This design was run with a modified .lib file in place of the original IHP SG13G2 PDK's. Gate delays, capacitances and power were changed (see the excerpt below), so these are not the results of the original IHP SG13G2. The PDK's .lef, .gds and wire RC files are unchanged.

<file path="config.mk">
export PLATFORM = ihp-sg13g2
export DESIGN_NAME = nubus_master_arbctl_flat
export DESIGN_NICKNAME = d
export VERILOG_FILES = /design/src/rtl/nubus_pkg.sv /design/src/rtl/nubus_master_arbctl_if.sv /design/src/rtl/nubus_busmon.sv /design/src/rtl/nubus_master_arbctl.sv /design/src/flat_wrapper.sv
export SDC_FILE = /design/constraint.sdc
export NUM_CORES = 1
export LEC_CHECK = 0
export BUFFER_PORTS_ARGS = -buffer_cell sg13g2_buf_2
export CAP_MARGIN = 20
export CORE_ASPECT_RATIO = 1.5
export CORE_MARGIN = 20
export CORE_UTILIZATION = 45
export CTS_BUF_LIST = sg13g2_buf_16
export DETAILED_ROUTE_END_ITERATION = 10
export GPL_TIMING_DRIVEN = 0
export LIB_FILES = /design/modified/sg13g2_stdcell_typ_1p20V_25C.lib
export PLACE_DENSITY = 0.69
export REMOVE_ABC_BUFFERS = 1
export SYNTH_ARGS = -nofsm -noshare
export SYNTH_HDL_FRONTEND = slang
export SYNTH_SLANG_ARGS = --single-unit
</file>
<file path="constraint.sdc">
create_clock -name nub_clkn -period 1.5 [get_ports nub_clkn]
set_input_delay 0.375 -clock nub_clkn [delete_from_list [all_inputs] [get_ports nub_clkn]]
set_output_delay 0.375 -clock nub_clkn [all_outputs]
set_load 0.02 [all_outputs]
</file>
<file path="src/rtl/nubus_pkg.sv">
// Shared NuBus definitions: master arbitration controller state encoding and
// default timing constants.
package nubus_pkg;

  typedef enum logic [2:0] {
    ST_IDLE      = 3'd0,
    ST_ARB       = 3'd1,
    ST_WAIT_IDLE = 3'd2,
    ST_OWN       = 3'd3,
    ST_XFER      = 3'd4
  } arbctl_state_t;

  localparam int ARB_SETTLE_DEFAULT = 2;
  localparam int TIMEOUT_DEFAULT    = 255;

endpackage

</file>
<file path="src/rtl/nubus_master_arbctl_if.sv">
// Handshake and bus-pin bundle between the card's master FSM, the external
// arbiter, the shared NuBus pins and the arbitration controller.
interface nubus_master_arbctl_if;
  logic mst_req;
  logic mst_lock;
  logic mst_grant;
  logic arb_enable;
  logic arb_grant;
  logic nub_rqstn_o;
  logic nub_rqstn_i;
  logic nub_startn;
  logic nub_ackn;

  // Controller side.
  modport master (
    input  mst_req, mst_lock, arb_grant, nub_rqstn_i, nub_startn, nub_ackn,
    output mst_grant, arb_enable, nub_rqstn_o
  );

  // Environment side: master FSM, arbiter and pin sampling.
  modport slave (
    output mst_req, mst_lock, arb_grant, nub_rqstn_i, nub_startn, nub_ackn,
    input  mst_grant, arb_enable, nub_rqstn_o
  );
endinterface

</file>
<file path="src/rtl/nubus_busmon.sv">
// NuBus transaction monitor: a transaction is open from /START until /ACK.
// Shared by the master and slave sides of the card.
module nubus_busmon (
  input  logic nub_clkn,
  input  logic nub_resetn,
  input  logic nub_startn,
  input  logic nub_ackn,
  output logic bus_idle
);

  logic tx_active;

  // Track open transaction; /ACK wins so a one-cycle START+ACK leaves it closed.
  // NOTE: registers use non-blocking assignment so every flop samples the
  // pre-edge values, independent of the order the blocks are evaluated in.
  always_ff @(posedge nub_clkn) begin
    if (!nub_resetn)     tx_active <= 1'b0;
    else if (!nub_ackn)  tx_active <= 1'b0;
    else if (!nub_startn) tx_active <= 1'b1;
  end

  assign bus_idle = !tx_active && nub_startn;

endmodule

</file>
<file path="src/rtl/nubus_master_arbctl.sv">
// NuBus master arbitration sequencer: raises /RQST and arbcy, waits for /ARB
// to settle, samples the grant, waits for bus idle and hands the bus to the
// local master. Handles fairness, locked back-to-back ownership and timeout.
module nubus_master_arbctl
  import nubus_pkg::*;
#(
  parameter int ARB_SETTLE = ARB_SETTLE_DEFAULT,
  parameter int TIMEOUT    = TIMEOUT_DEFAULT
) (
  input  logic                  nub_clkn,
  input  logic                  nub_resetn,
  nubus_master_arbctl_if.master bus,
  output logic                  arb_timeout,
  output logic [2:0]            arb_state
);

  // The first cycle arb_enable is high already counts as a settle cycle, so
  // arb_grant is first sampled ARB_SETTLE cycles after arb_enable rises.
  localparam logic [2:0]  SETTLE_LOAD = 3'(ARB_SETTLE - 1);
  localparam logic [15:0] TO_LIMIT    = 16'(TIMEOUT);

  arbctl_state_t state_q, state_d;
  logic [2:0]    settle_q, settle_d;
  logic [15:0]   to_q, to_d, to_inc;
  logic          grant_q, grant_d;
  logic          en_q, en_d;
  logic          rqn_q, rqn_d;
  logic          tmo_q, tmo_d;
  logic          fair_q, fair_d;
  logic          to_expire;
  logic          bus_idle;

  nubus_busmon u_busmon (
    .nub_clkn   (nub_clkn),
    .nub_resetn (nub_resetn),
    .nub_startn (bus.nub_startn),
    .nub_ackn   (bus.nub_ackn),
    .bus_idle   (bus_idle)
  );

  assign to_expire = (TO_LIMIT != 16'd0) && ((to_q + 16'd1) == TO_LIMIT);
  assign to_inc    = (to_q == TO_LIMIT) ? to_q : to_q + 16'd1;

  // Next-state, counter and registered-output decode.
  always_comb begin
    // NOTE: every variable gets a default before the case so no path leaves
    // one unassigned, which would otherwise infer a latch.
    state_d  = state_q;
    settle_d = settle_q;
    to_d     = 16'd0;
    grant_d  = grant_q;
    en_d     = en_q;
    rqn_d    = rqn_q;
    tmo_d    = 1'b0;
    fair_d   = bus.nub_rqstn_i ? 1'b0 : fair_q;

    unique case (state_q)
      ST_IDLE: begin
        if (bus.mst_req && !fair_q) begin
          state_d  = ST_ARB;
          rqn_d    = 1'b0;
          en_d     = 1'b1;
          settle_d = SETTLE_LOAD;
        end
      end
      ST_ARB: begin
        if (!bus.mst_req || to_expire) begin
          state_d = ST_IDLE;
          rqn_d   = 1'b1;
          en_d    = 1'b0;
          tmo_d   = bus.mst_req;
        end else if (settle_q == 3'd0 && bus.arb_grant) begin
          state_d = ST_WAIT_IDLE;
        end else begin
          to_d = to_inc;
          // A /START on the bus begins a new contest, so settling restarts.
          if (!bus.nub_startn)        settle_d = SETTLE_LOAD;
          else if (settle_q != 3'd0)  settle_d = settle_q - 3'd1;
        end
      end
      ST_WAIT_IDLE: begin
        if (!bus.mst_req || to_expire) begin
          state_d = ST_IDLE;
          rqn_d   = 1'b1;
          en_d    = 1'b0;
          tmo_d   = bus.mst_req;
        end else if (!bus.arb_grant) begin
          state_d  = ST_ARB;
          settle_d = SETTLE_LOAD;
        end else if (bus_idle) begin
          state_d = ST_OWN;
          grant_d = 1'b1;
        end else begin
          to_d = to_inc;
        end
      end
      ST_OWN: begin
        if (!bus.nub_startn) begin
          state_d = ST_XFER;
          grant_d = 1'b0;
          rqn_d   = 1'b1;
          en_d    = 1'b0;
        end
      end
      ST_XFER: begin
        if (!bus.nub_ackn) begin
          if (bus.mst_lock && bus.mst_req) begin
            state_d = ST_OWN;
            grant_d = 1'b1;
          end else begin
            state_d = ST_IDLE;
            fair_d  = 1'b1;
          end
        end
      end
      default: state_d = ST_IDLE;
    endcase
  end

  // State, counter and output registers with synchronous reset.
  always_ff @(posedge nub_clkn) begin
    if (!nub_resetn) begin
      state_q  <= ST_IDLE;
      settle_q <= 3'd0;
      to_q     <= 16'd0;
      grant_q  <= 1'b0;
      en_q     <= 1'b0;
      rqn_q    <= 1'b1;
      tmo_q    <= 1'b0;
      fair_q   <= 1'b0;
    end else begin
      state_q  <= state_d;
      settle_q <= settle_d;
      to_q     <= to_d;
      grant_q  <= grant_d;
      en_q     <= en_d;
      rqn_q    <= rqn_d;
      tmo_q    <= tmo_d;
      fair_q   <= fair_d;
    end
  end

  assign bus.mst_grant   = grant_q;
  assign bus.arb_enable  = en_q;
  assign bus.nub_rqstn_o = rqn_q;
  assign arb_timeout     = tmo_q;
  assign arb_state       = state_q;

endmodule

</file>
<file path="src/flat_wrapper.sv">
// flat-port wrapper written by rule: the top's interface ports become plain ports
module nubus_master_arbctl_flat import nubus_pkg::*;
#(
  parameter int ARB_SETTLE = ARB_SETTLE_DEFAULT,
  parameter int TIMEOUT    = TIMEOUT_DEFAULT
)
  (nub_clkn, nub_resetn, arb_timeout, arb_state, bus_mst_req, bus_mst_lock, bus_arb_grant, bus_nub_rqstn_i, bus_nub_startn, bus_nub_ackn, bus_mst_grant, bus_arb_enable, bus_nub_rqstn_o);
  nubus_master_arbctl_if bus_i ();
  input  logic nub_clkn;
  input  logic nub_resetn;
  output logic arb_timeout;
  output logic [2:0] arb_state;
  input wire logic [$bits(bus_i.mst_req)-1:0] bus_mst_req;
  input wire logic [$bits(bus_i.mst_lock)-1:0] bus_mst_lock;
  input wire logic [$bits(bus_i.arb_grant)-1:0] bus_arb_grant;
  input wire logic [$bits(bus_i.nub_rqstn_i)-1:0] bus_nub_rqstn_i;
  input wire logic [$bits(bus_i.nub_startn)-1:0] bus_nub_startn;
  input wire logic [$bits(bus_i.nub_ackn)-1:0] bus_nub_ackn;
  output wire logic [$bits(bus_i.mst_grant)-1:0] bus_mst_grant;
  output wire logic [$bits(bus_i.arb_enable)-1:0] bus_arb_enable;
  output wire logic [$bits(bus_i.nub_rqstn_o)-1:0] bus_nub_rqstn_o;
  assign bus_i.mst_req = bus_mst_req;
  assign bus_i.mst_lock = bus_mst_lock;
  assign bus_i.arb_grant = bus_arb_grant;
  assign bus_i.nub_rqstn_i = bus_nub_rqstn_i;
  assign bus_i.nub_startn = bus_nub_startn;
  assign bus_i.nub_ackn = bus_nub_ackn;
  assign bus_mst_grant = bus_i.mst_grant;
  assign bus_arb_enable = bus_i.arb_enable;
  assign bus_nub_rqstn_o = bus_i.nub_rqstn_o;
  nubus_master_arbctl #(.ARB_SETTLE(ARB_SETTLE), .TIMEOUT(TIMEOUT)) u_core (.nub_clkn(nub_clkn), .nub_resetn(nub_resetn), .bus(bus_i), .arb_timeout(arb_timeout), .arb_state(arb_state));
endmodule
</file>
<file path="ihp-sg13g2_excerpts/config.mk">
# Excerpt of ihp-sg13g2/config.mk
# A value set with ?= is a default, which the design's own settings replace.
export DONT_USE_CELLS += \
sg13g2_lgcp_1 \
sg13g2_sighold \
sg13g2_slgcp_1 \
sg13g2_dfrbp_2
export IO_PLACER_V ?= Metal2
export IO_PLACER_H ?= Metal3
export MIN_ROUTING_LAYER    ?= Metal2
export MAX_ROUTING_LAYER    ?= Metal5
</file>
<file path="ihp-sg13g2_excerpts/tech.lef">
# Excerpt of ihp-sg13g2/lef/sg13g2_tech.lef
LAYER Metal2
  TYPE ROUTING ;
  DIRECTION VERTICAL ;
  PITCH 0.48 ;
  WIDTH 0.20 ;
END Metal2
LAYER Metal3
  TYPE ROUTING ;
  DIRECTION HORIZONTAL ;
  PITCH 0.42 ;
  WIDTH 0.20 ;
END Metal3
LAYER Metal4
  TYPE ROUTING ;
  DIRECTION VERTICAL ;
  PITCH 0.48 ;
  WIDTH 0.20 ;
END Metal4
LAYER Metal5
  TYPE ROUTING ;
  DIRECTION HORIZONTAL ;
  PITCH 0.42 ;
  WIDTH 0.20 ;
END Metal5
# Excerpt of ihp-sg13g2/lef/sg13g2_stdcell.lef
SITE CoreSite
  CLASS CORE ;
  SIZE 0.48 BY 3.78 ;
END CoreSite
</file>
<file path="ihp-sg13g2_excerpts/setRC.tcl">
# Excerpt of ihp-sg13g2/setRC.tcl
# Resistance in kohm and capacitance in pF, per um of wire. Final timing uses extracted values instead.
set_layer_rc -layer Metal2 -resistance 2.53519E-03 -capacitance 1.69121E-04
set_layer_rc -layer Metal3 -resistance 1.54329E-03 -capacitance 1.82832E-04
set_layer_rc -layer Metal4 -resistance 6.31424E-04 -capacitance 1.66454E-04
set_layer_rc -layer Metal5 -resistance 6.84051E-04 -capacitance 8.57431E-05
set_wire_rc -signal -resistance 2.07259E-03 -capacitance 1.73072E-04
set_wire_rc -clock -resistance 2.48603E-03 -capacitance 1.44812E-04
</file>
<file path="ihp-sg13g2_excerpts/modified/cells.lib">
/* Modified .lib (not the original IHP SG13G2 values) */
/* Excerpt of the modified library that the flow read. Cells: for some kinds of gate, the type with
   the most total area after synthesis of run 1. It also covers part of the worst setup path after
   synthesis of run 1. Delay tables are given for some arcs of that path, cut to the rows and
   columns near its slews and loads. Further tables are examples, with their first few index points
   only. Other cells, attributes and tables are omitted. */
/* /design/modified/sg13g2_stdcell_typ_1p20V_25C.lib (modified) */
library (sg13g2_stdcell_typ_1p20V_25C) {
  delay_model : table_lookup;
  capacitive_load_unit (1,pf);
  leakage_power_unit : "1pW";
  time_unit : "1ns";
  voltage_unit : "1V";
  nom_voltage : 1.2;
  power_lut_template (POWER_7x7ds1) {
    variable_1 : input_transition_time;
    variable_2 : total_output_net_capacitance;
  }
  lu_table_template (TIMING_DELAY_7x7ds1) {
    variable_1 : input_net_transition;
    variable_2 : total_output_net_capacitance;
  }
  power_lut_template (passive_POWER_7x1ds1) {
    variable_1 : input_transition_time;
  }
  cell (sg13g2_a21oi_1) {
    area : 9.072;
    cell_leakage_power : 84.713;
    pin (Y) {
      direction : "output";
      function : "!((A1*A2)+B1)";
      max_capacitance : 0.3;
      timing () {
        related_pin : "A1";
        timing_sense : negative_unate;
        timing_type : combinational;
        cell_rise (TIMING_DELAY_7x7ds1) {
          index_1 ("0.0966, 0.174");
          index_2 ("0.001, 0.0234, 0.039");
          values ( \
            "0.0726478, 0.211162, 0.301619", \
            "0.0867366, 0.238452, 0.33006" \
          );
        }
      }
      internal_power () {
        related_pin : "B1";
        rise_power (POWER_7x7ds1) {
          index_1 ("0.0186, 0.0966");
          index_2 ("0.001, 0.0234");
          values ( \
            "0.00165358, 0.00198351", \
            "0.00160976, 0.00180001" \
          );
        }
      }
    }
    pin (A1) {
      direction : "input";
      capacitance : 0.00253169;
      rise_capacitance : 0.00250817;
      fall_capacitance : 0.00255521;
    }
    pin (A2) {
      direction : "input";
      capacitance : 0.00256157;
      rise_capacitance : 0.00260049;
      fall_capacitance : 0.00252265;
    }
    pin (B1) {
      direction : "input";
      capacitance : 0.00241776;
      rise_capacitance : 0.00247699;
      fall_capacitance : 0.00235854;
    }
  }
  cell (sg13g2_and3_1) {
    area : 12.7008;
    cell_leakage_power : 148.129;
    pin (X) {
      direction : "output";
      function : "(A*B*C)";
      max_capacitance : 0.3;
      timing () {
        related_pin : "C";
        timing_sense : positive_unate;
        timing_type : combinational;
        cell_rise (TIMING_DELAY_7x7ds1) {
          index_1 ("0.0186, 0.0966, 0.174");
          index_2 ("0.001, 0.0234");
          values ( \
            "0.113263, 0.196156", \
            "0.1452, 0.228812", \
            "0.168057, 0.253273" \
          );
        }
      }
    }
    pin (A) {
      direction : "input";
      capacitance : 0.00294144;
      rise_capacitance : 0.00293318;
      fall_capacitance : 0.00294968;
    }
    pin (B) {
      direction : "input";
      capacitance : 0.00291672;
      rise_capacitance : 0.00296557;
      fall_capacitance : 0.00286786;
    }
    pin (C) {
      direction : "input";
      capacitance : 0.00292608;
      rise_capacitance : 0.00298887;
      fall_capacitance : 0.00286329;
    }
  }
  cell (sg13g2_buf_1) {
    area : 7.2576;
    cell_leakage_power : 86.0473;
    pin (X) {
      direction : "output";
      function : "A";
      max_capacitance : 0.3;
      timing () {
        related_pin : "A";
        timing_sense : positive_unate;
        timing_type : combinational;
        cell_fall (TIMING_DELAY_7x7ds1) {
          index_1 ("0.0186, 0.0966");
          index_2 ("0.001, 0.0234");
          values ( \
            "0.0442666, 0.0906284", \
            "0.0718043, 0.119394" \
          );
        }
      }
    }
    pin (A) {
      direction : "input";
      capacitance : 0.00215022;
      rise_capacitance : 0.00217809;
      fall_capacitance : 0.00212235;
    }
  }
  cell (sg13g2_buf_2) {
    area : 9.072;
    pin (X) {
      direction : "output";
      function : "A";
      max_capacitance : 0.6;
      timing () {
        related_pin : "A";
        timing_sense : positive_unate;
        timing_type : combinational;
        cell_fall (TIMING_DELAY_7x7ds1) {
          index_1 ("0.0186, 0.0966, 0.174");
          index_2 ("0.001, 0.0468, 0.078");
          values ( \
            "0.0512801, 0.102957, 0.132473", \
            "0.0817561, 0.134525, 0.164112", \
            "0.101793, 0.156162, 0.185878" \
          );
        }
      }
    }
    pin (A) {
      direction : "input";
      capacitance : 0.0024883;
      rise_capacitance : 0.00252985;
      fall_capacitance : 0.00244674;
    }
  }
  cell (sg13g2_dfrbpq_1) {
    area : 48.9888;
    cell_leakage_power : 561.568;
    pin (Q) {
      direction : "output";
      function : "IQ";
      max_capacitance : 0.3;
      timing () {
        related_pin : "CLK";
        timing_sense : non_unate;
        timing_type : rising_edge;
        cell_fall (TIMING_DELAY_7x7ds1) {
          index_1 ("0.0186, 0.0966");
          index_2 ("0.001, 0.0234");
          values ( \
            "0.121885, 0.165203", \
            "0.151596, 0.195014" \
          );
        }
      }
    }
    pin (CLK) {
      direction : "input";
      capacitance : 0.00240962;
      rise_capacitance : 0.00258333;
      fall_capacitance : 0.00220696;
      internal_power () {
        rise_power (passive_POWER_7x1ds1) {
          index_1 ("0.0186, 0.0966");
          values ( \
            "0.0118201, 0.0114067" \
          );
        }
      }
    }
    pin (D) {
      direction : "input";
      capacitance : 0.00123507;
      rise_capacitance : 0.00122629;
      fall_capacitance : 0.00124386;
    }
    pin (RESET_B) {
      direction : "input";
      capacitance : 0.00442539;
      rise_capacitance : 0.00443403;
      fall_capacitance : 0.00441819;
    }
    ff (IQ,IQN) {
      clear : "RESET_B'";
      clocked_on : "CLK";
      next_state : "D";
    }
  }
  cell (sg13g2_inv_1) {
    area : 5.4432;
    cell_leakage_power : 63.6332;
    pin (Y) {
      direction : "output";
      function : "!(A)";
      max_capacitance : 0.3;
      timing () {
        related_pin : "A";
        timing_sense : negative_unate;
        timing_type : combinational;
        cell_rise (TIMING_DELAY_7x7ds1) {
          index_1 ("0.0186, 0.0966");
          index_2 ("0.001, 0.0234");
          values ( \
            "0.0220042, 0.0908397", \
            "0.0426217, 0.136296" \
          );
        }
      }
    }
    pin (A) {
      direction : "input";
      capacitance : 0.0028101;
      rise_capacitance : 0.00286082;
      fall_capacitance : 0.0027594;
    }
  }
  cell (sg13g2_mux2_1) {
    area : 18.144;
    cell_leakage_power : 165.047;
    pin (X) {
      direction : "output";
      function : "(!S*A0)+(S*A1)";
      max_capacitance : 0.3;
      timing () {
        related_pin : "A0";
        timing_sense : positive_unate;
        timing_type : combinational;
        cell_rise (TIMING_DELAY_7x7ds1) {
          index_1 ("0.0186, 0.0966");
          index_2 ("0.001, 0.0234");
          values ( \
            "0.0707639, 0.134018", \
            "0.102573, 0.166126" \
          );
        }
      }
    }
    pin (A0) {
      direction : "input";
      capacitance : 0.00261372;
      rise_capacitance : 0.00265363;
      fall_capacitance : 0.0025738;
    }
    pin (A1) {
      direction : "input";
      capacitance : 0.00271153;
      rise_capacitance : 0.00275129;
      fall_capacitance : 0.00267178;
    }
    pin (S) {
      direction : "input";
      capacitance : 0.00474729;
      rise_capacitance : 0.00479079;
      fall_capacitance : 0.00470379;
    }
  }
  cell (sg13g2_nand2_1) {
    area : 7.2576;
    cell_leakage_power : 95.0574;
    pin (Y) {
      direction : "output";
      function : "!(A*B)";
      max_capacitance : 0.3;
    }
    pin (A) {
      direction : "input";
      capacitance : 0.0026262;
      rise_capacitance : 0.00266415;
      fall_capacitance : 0.00258824;
    }
    pin (B) {
      direction : "input";
      capacitance : 0.00271009;
      rise_capacitance : 0.00281739;
      fall_capacitance : 0.00260278;
    }
  }
  cell (sg13g2_nand2b_1) {
    area : 9.072;
    pin (Y) {
      direction : "output";
      function : "!(!A_N*B)";
      max_capacitance : 0.3;
      timing () {
        related_pin : "A_N";
        timing_sense : positive_unate;
        timing_type : combinational;
        cell_fall (TIMING_DELAY_7x7ds1) {
          index_1 ("0.0186, 0.0966, 0.174");
          index_2 ("0.001, 0.0234");
          values ( \
            "0.0814454, 0.206292", \
            "0.123316, 0.248933", \
            "0.149292, 0.275296" \
          );
        }
      }
    }
    pin (A_N) {
      direction : "input";
      capacitance : 0.00204038;
      rise_capacitance : 0.00206761;
      fall_capacitance : 0.00201316;
    }
    pin (B) {
      direction : "input";
      capacitance : 0.00275309;
      rise_capacitance : 0.00286078;
      fall_capacitance : 0.00264541;
    }
  }
  cell (sg13g2_nand3b_1) {
    area : 12.7008;
    pin (Y) {
      direction : "output";
      function : "!(!A_N*B*C)";
      max_capacitance : 0.3;
      timing () {
        related_pin : "C";
        timing_sense : negative_unate;
        timing_type : combinational;
        cell_fall (TIMING_DELAY_7x7ds1) {
          index_1 ("0.0186, 0.0966, 0.174");
          index_2 ("0.001, 0.0234");
          values ( \
            "0.0783051, 0.255204", \
            "0.110788, 0.295036", \
            "0.132509, 0.328936" \
          );
        }
      }
    }
    pin (A_N) {
      direction : "input";
      capacitance : 0.00202253;
      rise_capacitance : 0.00204979;
      fall_capacitance : 0.00199526;
    }
    pin (B) {
      direction : "input";
      capacitance : 0.00270551;
      rise_capacitance : 0.0028017;
      fall_capacitance : 0.00260932;
    }
    pin (C) {
      direction : "input";
      capacitance : 0.00272075;
      rise_capacitance : 0.00283115;
      fall_capacitance : 0.00261036;
    }
  }
  cell (sg13g2_nor2_1) {
    area : 7.2576;
    cell_leakage_power : 51.4126;
    pin (Y) {
      direction : "output";
      function : "!(A+B)";
      max_capacitance : 0.3;
      timing () {
        related_pin : "A";
        timing_sense : negative_unate;
        timing_type : combinational;
        cell_rise (TIMING_DELAY_7x7ds1) {
          index_1 ("0.0186, 0.0966");
          index_2 ("0.001, 0.0234, 0.039");
          values ( \
            "0.0352362, 0.14525, 0.220665", \
            "0.0551129, 0.171394, 0.247062" \
          );
        }
      }
      internal_power () {
        related_pin : "B";
        rise_power (POWER_7x7ds1) {
          index_1 ("0.0186, 0.0966");
          index_2 ("0.001, 0.0234, 0.039");
          values ( \
            "0.00242614, 0.00287993, 0.00288265", \
            "0.00233554, 0.00260482, 0.0026434" \
          );
        }
      }
    }
    pin (A) {
      direction : "input";
      capacitance : 0.00285824;
      rise_capacitance : 0.00283145;
      fall_capacitance : 0.00288503;
    }
    pin (B) {
      direction : "input";
      capacitance : 0.00274392;
      rise_capacitance : 0.0028132;
      fall_capacitance : 0.00267462;
    }
  }
  cell (sg13g2_o21ai_1) {
    area : 9.072;
    cell_leakage_power : 70.9184;
    pin (Y) {
      direction : "output";
      function : "!((A1+A2)*B1)";
      max_capacitance : 0.3;
      timing () {
        related_pin : "A1";
        timing_sense : negative_unate;
        timing_type : combinational;
        cell_rise (TIMING_DELAY_7x7ds1) {
          index_1 ("0.0186, 0.0966, 0.174");
          index_2 ("0.001, 0.0234, 0.039");
          values ( \
            "0.0661731, 0.221391, 0.327674", \
            "0.0943948, 0.253472, 0.360035", \
            "0.112745, 0.280927, 0.387881" \
          );
        }
      }
    }
    pin (A1) {
      direction : "input";
      capacitance : 0.00380985;
      rise_capacitance : 0.00391452;
      fall_capacitance : 0.00370518;
    }
    pin (A2) {
      direction : "input";
      capacitance : 0.00377488;
      rise_capacitance : 0.00398612;
      fall_capacitance : 0.00356364;
    }
    pin (B1) {
      direction : "input";
      capacitance : 0.00362688;
      rise_capacitance : 0.00372857;
      fall_capacitance : 0.00352519;
    }
  }
  cell (sg13g2_or4_1) {
    area : 14.5152;
    cell_leakage_power : 142.725;
    pin (X) {
      direction : "output";
      function : "(A+B+C+D)";
      max_capacitance : 0.3;
      timing () {
        related_pin : "A";
        timing_sense : positive_unate;
        timing_type : combinational;
        cell_rise (TIMING_DELAY_7x7ds1) {
          index_1 ("0.0186, 0.0966");
          index_2 ("0.001, 0.0234, 0.039");
          values ( \
            "0.0479605, 0.0974056, 0.128777", \
            "0.0785473, 0.127884, 0.159266" \
          );
        }
      }
    }
    pin (A) {
      direction : "input";
      capacitance : 0.00307954;
      rise_capacitance : 0.00309521;
      fall_capacitance : 0.00306387;
    }
    pin (B) {
      direction : "input";
      capacitance : 0.00297161;
      rise_capacitance : 0.00301338;
      fall_capacitance : 0.00292985;
    }
    pin (C) {
      direction : "input";
      capacitance : 0.00293262;
      rise_capacitance : 0.00299329;
      fall_capacitance : 0.00287197;
    }
    pin (D) {
      direction : "input";
      capacitance : 0.00283493;
      rise_capacitance : 0.00295902;
      fall_capacitance : 0.00271083;
    }
  }
  cell (sg13g2_tiehi) {
    area : 7.2576;
    cell_leakage_power : 55.7435;
    pin (L_HI) {
      direction : "output";
      function : "1";
    }
  }
  cell (sg13g2_xnor2_1) {
    area : 14.5152;
    cell_leakage_power : 241.511;
    pin (Y) {
      direction : "output";
      function : "!(A^B)";
      max_capacitance : 0.3;
      timing () {
        related_pin : "A";
        timing_sense : non_unate;
        timing_type : combinational;
        cell_rise (TIMING_DELAY_7x7ds1) {
          index_1 ("0.0186, 0.0966");
          index_2 ("0.001, 0.0234");
          values ( \
            "0.0576599, 0.1976", \
            "0.0868541, 0.231698" \
          );
        }
      }
    }
    pin (A) {
      direction : "input";
      capacitance : 0.00668993;
      rise_capacitance : 0.00672943;
      fall_capacitance : 0.00665043;
    }
    pin (B) {
      direction : "input";
      capacitance : 0.00605509;
      rise_capacitance : 0.00608044;
      fall_capacitance : 0.00602974;
    }
  }
}
</file>
The following results are with the modified .lib, not the original.
* Use of the excerpt's cells after synthesis of run 1
** Cells by type
- dfrbpq_1 :: count 28, area of all instances 1371.7 um2
- a21oi_1 :: count 23, area of all instances 208.7 um2
- nor2_1 :: count 19, area of all instances 137.9 um2
- nand2_1 :: count 16, area of all instances 116.1 um2
- xnor2_1 :: count 7, area of all instances 101.6 um2
- nand2b_1 :: count 9, area of all instances 81.6 um2
- o21ai_1 :: count 9, area of all instances 81.6 um2
- and3_1 :: count 6, area of all instances 76.2 um2
- or4_1 :: count 4, area of all instances 58.1 um2
- inv_1 :: count 10, area of all instances 54.4 um2
- buf_1 :: count 5, area of all instances 36.3 um2
- buf_2 :: count 3, area of all instances 27.2 um2
- nand3b_1 :: count 2, area of all instances 25.4 um2
- mux2_1 :: count 1, area of all instances 18.1 um2
- tiehi :: count 1, area of all instances 7.3 um2
- types not in the excerpt (15) :: count 59, area of all instances 653.0 um2
- all cells :: count 202, area of all instances 3055.3 um2

* Cell delays on the worst setup path before layout of run 1
Ideal clock, no wire load.
** Launch
- Kind :: register to register
- Clock arrival at the launching flip-flop :: 0.0000 ns
** Arc by arc
- dfrbpq_1 :: timing arc CLK->Q, edge in and out rise->fall, slew at the input 0.0000 ns, load capacitance 0.0224 pF, cell delay 0.1562 ns, arrival at the output 0.1562 ns
- buf_2 :: timing arc A->X, edge in and out fall->fall, slew at the input 0.0600 ns, load capacitance 0.0266 pF, cell delay 0.0966 ns, arrival at the output 0.2529 ns
- nand2b_1 :: timing arc A_N->Y, edge in and out fall->fall, slew at the input 0.0450 ns, load capacitance 0.0133 pF, cell delay 0.1644 ns, arrival at the output 0.4172 ns
- a21oi_1 :: timing arc A1->Y, edge in and out fall->rise, slew at the input 0.1219 ns, load capacitance 0.0058 pF, cell delay 0.1082 ns, arrival at the output 0.5254 ns
- and3_1 :: timing arc C->X, edge in and out rise->rise, slew at the input 0.0809 ns, load capacitance 0.0050 pF, cell delay 0.1536 ns, arrival at the output 0.6791 ns
- nand3b_1 :: timing arc C->Y, edge in and out rise->fall, slew at the input 0.0442 ns, load capacitance 0.0021 pF, cell delay 0.0979 ns, arrival at the output 0.7770 ns
- buf_1 :: timing arc A->X, edge in and out fall->fall, slew at the input 0.0736 ns, load capacitance 0.0166 pF, cell delay 0.0965 ns, arrival at the output 0.8735 ns
- buf_2 :: timing arc A->X, edge in and out fall->fall, slew at the input 0.0510 ns, load capacitance 0.0273 pF, cell delay 0.0938 ns, arrival at the output 0.9674 ns
- a21oi_1 :: timing arc B1->Y, edge in and out fall->rise, slew at the input 0.0457 ns, load capacitance 0.0012 pF, cell delay 0.0551 ns, arrival at the output 1.0224 ns
** End of the path
- Arrival time :: 1.0224 ns
- Required time :: 1.3999 ns
- Path slack :: 0.3775 ns

The following results are with the modified .lib, not the original.
==> results.sh, run 1 <==
export IMPL_cts_sinks=28
export IMPL_n_tap_cell=0
export IMPL_fin_nets=260
export IMPL_ys_ff_latch=28
export IMPL_ir_worst_vdd_v=0.0103
export IMPL_synth_warnings=1
export IMPL_synth_avg_cell_area_sq_um=15.1
export IMPL_cp_startpoint="u_core.to_q[5]$_SDFF_PN0_"
export IMPL_grt_remaining_overflow=0
export IMPL_drt_iter0_drc=114
export IMPL_cts_buffers=5
export IMPL_cts_tree="built"
export IMPL_dieHeight_um=141
export IMPL_worst_slew_pin_slew_ns=0.337
export IMPL_skew_ns=0.000497
export IMPL_crit_path_start_kind="flop"
export IMPL_hold_viol=0
export IMPL_cts_path_max_buffers=2
export IMPL_gp_congestion=0.453
export IMPL_powerDensity_nw_per_um2=621
export IMPL_crit_type="flop to flop"
export IMPL_wirelength_um=5180
export IMPL_reg2reg_from="u_core.to_q[5]$_SDFF_PN0_"
export IMPL_areaGrowthSynthToFinish_pct=18.5
export IMPL_cts_root_buf="buf_16"
export IMPL_first_pass_iters=4
export IMPL_vias=1501
export IMPL_cp_arrival_ns=1.33
export IMPL_cp_max_fo=8
export IMPL_start_util=0.485
export IMPL_fin_util=0.574
export IMPL_grt_max_degree=9
export IMPL_antenna_cells=0
export IMPL_p_total_mw=2.25
export IMPL_drive_above_1_share=0.0880
export IMPL_h_tree_depth=2
export IMPL_ys_seq_area_frac=0.449
export IMPL_drt_wirelength_per_cell_um=20.7
export IMPL_chipWidth_um=107
export IMPL_worst_hold_slack_ns=0.236
export IMPL_antenna_found_initial=0
export IMPL_grt_pass1_vias=1388
export IMPL_drv_fanout=0
export IMPL_placed_area_sq_um=3380
export IMPL_status="completed"
export IMPL_power_leakage_nw=177
export IMPL_setup_viol=0
export IMPL_dpl_hpwl_um=4030
export IMPL_dieArea_sq_um=15100
export IMPL_fillers=348
export IMPL_synth_main_ff_cell="dfrbpq_1"
export IMPL_synthCells=202
export IMPL_grt_pass1_wl_um=8410
export IMPL_relSlewSlack=0.865
export IMPL_worst_setup_path_end_kind="flop"
export IMPL_synth_area_sq_um=3060
export IMPL_hp_start="u_core.settle_q[2]$_SDFFE_PN0P_"
export IMPL_num_rows=25
export IMPL_critPathRequiredTime_ns=1.51
export IMPL_cts_hold_buf=0
export IMPL_final_max_slew_viol_count=0
export IMPL_fin_setup_tns_ns=0
export IMPL_yosysUniqueCellTypes=30
export IMPL_cts_setup_buffers=0
export IMPL_avgViaCountPerCell=6.00
export IMPL_portBuffers=14
export IMPL_period_share=0.881
export IMPL_grt_usage=0.0502
export IMPL_rsz0062_at_grt="no"
export IMPL_fmax_mhz=757
export IMPL_fin_crit_ns=1.32
export IMPL_clk_pin_slew_ns=0.02
export IMPL_drcViolationCount=0
export IMPL_min_path_type="flop to flop"
export IMPL_stdcell_area_sq_um=3620
export IMPL_ctsResizeCount=0
export IMPL_ios=15
export IMPL_coreArea_sq_um=6310
export IMPL_clk_latency_ns=0.11
export IMPL_ant_nets=0
export IMPL_max_cap_violations=0
-- critical path, cell delays in order, from the launching register on --
cell,delay [ns]
dfrbpq_1,0.16
nand4_1,0.33
or4_1,0.20
a22oi_1,0.14
buf_1,0.18
nand2b_1,0.14
a21oi_1,0.06
-- cell usage in the layout (no fill, tap or decap) --
master,instances
a21o_1,2
a21oi_1,23
a221oi_1,4
a22oi_1,4
and2_1,7
and3_1,6
and4_1,2
buf_1,9
buf_16,5
buf_2,14
buf_4,1
dfrbpq_1,28
inv_1,10
mux2_1,1
nand2_1,16
nand2b_1,9
nand3_1,6
nand3b_1,2
nand4_1,6
nor2_1,19
nor2b_1,5
nor3_1,8
nor3_2,1
nor4_1,3
nor4_2,1
o21ai_1,9
or2_1,3
or3_1,2
or4_1,4
tiehi,28
xnor2_1,7
xor2_1,5
-- sequential cells by signal (all words and copies together) (netlist names) --
signal,count
u_core.arb_timeout,1
u_core.bus.mst_grant,1
u_core.bus.arb_enable,1
u_core.arb_state,3
u_core.to_q,16
u_core.fair_q,1
u_core.u_busmon.tx_active,1
u_core.settle_q,3
u_core.bus.nub_rqstn_o,1
-- path summary, 6_finish.rpt --
kind | to | slack (ns) | cells past startpoint
worst max-delay path | u_core.arb_state[1]$_SDFFE_PN0P_ | 0.18 | 6
worst min-delay path | u_core.settle_q[2]$_SDFFE_PN0P_ | 0.24 | 2
worst max register to register | u_core.arb_state[1]$_SDFFE_PN0P_ | 0.18 | 6
worst min register to register | u_core.settle_q[2]$_SDFFE_PN0P_ | 0.24 | 2
-- final cells by class --
| class | instances | area [sq um] | area share |
|---|---|---|---|
| repair buffers | 24 | 207 | 0.0571 |
| multi-input cells | 155 | 1560 | 0.430 |
| inverters | 10 | 54.4 | 0.0150 |
| clock buffers | 5 | 227 | 0.0626 |
| tie cells | 28 | 203 | 0.0561 |
| flip-flops and latches | 28 | 1370 | 0.379 |
-- synth_stat cells, types with 6 or more instances --
| cell type | instances | area, sq um |
|---|---|---|
| o21ai_1 | 9 | 81.6 |
| nand2b_1 | 9 | 81.6 |
| and2_1 | 7 | 63.5 |
| nand4_1 | 6 | 65.3 |
| nand2_1 | 16 | 116 |
| inv_1 | 10 | 54.4 |
| dfrbpq_1 | 28 | 1370 |
| nand3_1 | 6 | 54.4 |
| xnor2_1 | 7 | 102 |
| nor3_1 | 8 | 72.6 |
| a21oi_1 | 23 | 209 |
| and3_1 | 6 | 76.2 |
| nor2_1 | 19 | 138 |
-- metrics by stage --
stage               setup WS (ns)  cells
floorplan                   0.134    221
global placement           -0.359    235
detailed placement          0.130    244
CTS                         0.125    249
global route               0.0418    250
finish                      0.178    250
-- layer usage --
| metal | global-route usage | wire length [um] |
|---|---|---|
| Metal5 | 0 | 0 |
| Metal4 | 0.000950 | 181 |
| Metal3 | 0.0628 | 1860 |
| Metal2 | 0.147 | 3140 |
-- cell families after synthesis --
group	synth area share
compound gates	0.137
xor+xnor	0.0570
buf+inv	0.0386
flops	0.449
mux	0.00594
other cells	0.00238
simple gates	0.311
-- power by group --
group          switching [mW]  total, mW  internal [mW]
clock                   0.190      0.676          0.485
sequential             0.0227       1.18           1.16
combinational           0.247      0.391          0.144
Note: power is estimated with default switching activity, not from simulation.
==> run 2: changes to the inputs <==
CORE_ASPECT_RATIO = unset   (was 1.5)
CORE_UTILIZATION = 55   (was 45)
PLACE_DENSITY = 0.81   (was 0.69)
The following results are with the modified .lib, not the original.
==> results.sh, run 2 (synthesis gave the netlist of run 1 again) <==
export IMPL_antenna_cells=0
export IMPL_clk_latency_ns=0.11
export IMPL_crit_top_cell="nand4_1"
export IMPL_metal4_wirelength_um=268
export IMPL_final_max_slew_viol_count=0
export IMPL_cts_sinks=28
export IMPL_ios=15
export IMPL_drt_iter0_drc=66
export IMPL_final_cell_mix="dfrbpq_1, tiehi, a21oi_1"
export IMPL_regMostFlops="u_core.to_q"
export IMPL_power_leakage_nw=116
export IMPL_cp_cell_sequence="nand4_1 > nor4_2 > nand4_1 > xor2_1 > nor2_1"
export IMPL_r2r_cells=5
export IMPL_rsz0062_at_grt="no"
export IMPL_ctsResizeCount=0
export IMPL_powerDensity_nw_per_um2=618
export IMPL_critPathRequiredTime_ns=1.52
export IMPL_grt_remaining_overflow=0
export IMPL_p_total_mw=2.24
export IMPL_drive_above_1_share=0.0880
export IMPL_cts_buffers=5
export IMPL_min_path_type="flop to flop"
export IMPL_fin_setup_tns_ns=0
export IMPL_period_share=0.885
export IMPL_dpl_hpwl_um=3840
export IMPL_fin_crit_ns=1.33
export IMPL_num_rows=19
export IMPL_n_tap_cell=0
export IMPL_r2r_end="u_core.to_q[15]$_SDFF_PN0_"
export IMPL_r2r_slack_ns=0.17
export IMPL_cts_root_buf="buf_16"
export IMPL_drt_wirelength_per_cell_um=20.3
export IMPL_chipWidth_um=115
export IMPL_grt_max_degree=9
export IMPL_grt_pass1_wl_um=8240
export IMPL_cp_startpoint="u_core.to_q[5]$_SDFF_PN0_"
export IMPL_skew_ns=0.00229
export IMPL_max_cap_violations=0
export IMPL_hold_viol=0
export IMPL_vias=1496
export IMPL_portBuffers=14
export IMPL_h_tree_depth=2
export IMPL_status="completed"
export IMPL_first_pass_iters=4
export IMPL_drcViolationCount=0
export IMPL_worst_setup_path_end_kind="flop"
export IMPL_dieHeight_um=115
export IMPL_critPathSlowestCell="nand4_1"
export IMPL_wirelength_um=5090
export IMPL_cp_arrival_ns=1.34
export IMPL_hold_path_end="u_core.settle_q[2]$_SDFFE_PN0P_"
export IMPL_gp_congestion=0.453
export IMPL_cp_max_fo=4
export IMPL_hp_start="u_core.settle_q[2]$_SDFFE_PN0P_"
export IMPL_crit_path_start_kind="flop"
export IMPL_largest_reg_flops=16
export IMPL_cts_path_max_buffers=2
export IMPL_dieArea_sq_um=13100
export IMPL_clk_pin_slew_ns=0.02
export IMPL_setup_viol=0
export IMPL_ant_nets=0
export IMPL_areaGrowthSynthToFinish_pct=18.5
export IMPL_relSlewSlack=0.859
export IMPL_grt_usage=0.0574
export IMPL_fmax_mhz=753
export IMPL_grt_pass1_vias=1467
export IMPL_crit_type="flop to flop"
export IMPL_fillers=268
export IMPL_start_util=0.576
export IMPL_worst_slew_pin_slew_ns=0.353
export IMPL_fin_nets=260
export IMPL_coreArea_sq_um=5310
export IMPL_cts_tree="built"
export IMPL_drv_fanout=0
export IMPL_reg2reg_from="u_core.to_q[5]$_SDFF_PN0_"
export IMPL_worstHoldPathCells=2
export IMPL_cpPeakStageDelay_ns=0.34
export IMPL_wl_metal3_um=1980
export IMPL_antenna_found_initial=0
export IMPL_wl_metal2_um=2840
export IMPL_avgViaCountPerCell=5.98
export IMPL_ir_worst_vdd_v=0.00406
run 2: cell type report:
class	instances	area, sq um	area share
Clock buffer	5	227	0.0626
Sequential cell	28	1370	0.379
Multi-Input combinational cell	155	1560	0.430
Inverter	10	54.4	0.0150
Tie cell	28	203	0.0561
Timing Repair Buffer	24	207	0.0571
run 2: repair_timing:
item,in CTS,in global routing
hold buffers,0,0
setup buffers,0,1
setup endpoints to repair,0,7
run 2: per-stage QoR:
stage | std cells | util | worst slack, ns | area, sq um | hold slack (ns)
3_5_place_dp | 244 | 0.637 | 0.113 | 3380 | 0.236
4_1_cts | 249 | 0.679 | 0.0768 | 3610 | 0.240
5_1_grt | 250 | 0.682 | 0.0330 | 3620 | 0.263
6_report | 250 | 0.682 | 0.172 | 3620 | 0.236
2_1_floorplan | 221 | - | 0.134 | 3190 | 0.213
3_3_place_gp | 235 | 0.624 | -0.257 | 3310 | 0.225
run 2: per-layer routing:
metal / part of all wire / up-vias / GRT usage
Metal1: - / 803 / -
Metal2: 0.56 / 643 / 0.152
Metal3: 0.39 / 50 / 0.0838
Metal5: 0 / - / 0
Metal4: 0.053 / 0 / 0.00263
run 2: worst max-delay path by stage:
stage / endpoint
after global placement: u_core.to_q[7]$_SDFF_PN0_
final: u_core.to_q[15]$_SDFF_PN0_
after CTS: u_core.to_q[2]$_SDFF_PN0_
after global routing: u_core.to_q[3]$_SDFF_PN0_
after floorplan: u_core.to_q[7]$_SDFF_PN0_
after detailed placement: u_core.to_q[0]$_SDFF_PN0_
run 2: power breakdown:
part / switching [mW] / internal, mW
registers: 0.0224 / 1.16
logic: 0.239 / 0.144
clock network: 0.188 / 0.485
run 2: critical path, delay by kind of cell, from the launching register on:
| kind | cells | cell delay (ns) |
|---|---|---|
| XOR/XNOR | 1 | 0.15 |
| flip-flops | 1 | 0.16 |
| AND/OR/NAND/NOR | 4 | 0.92 |
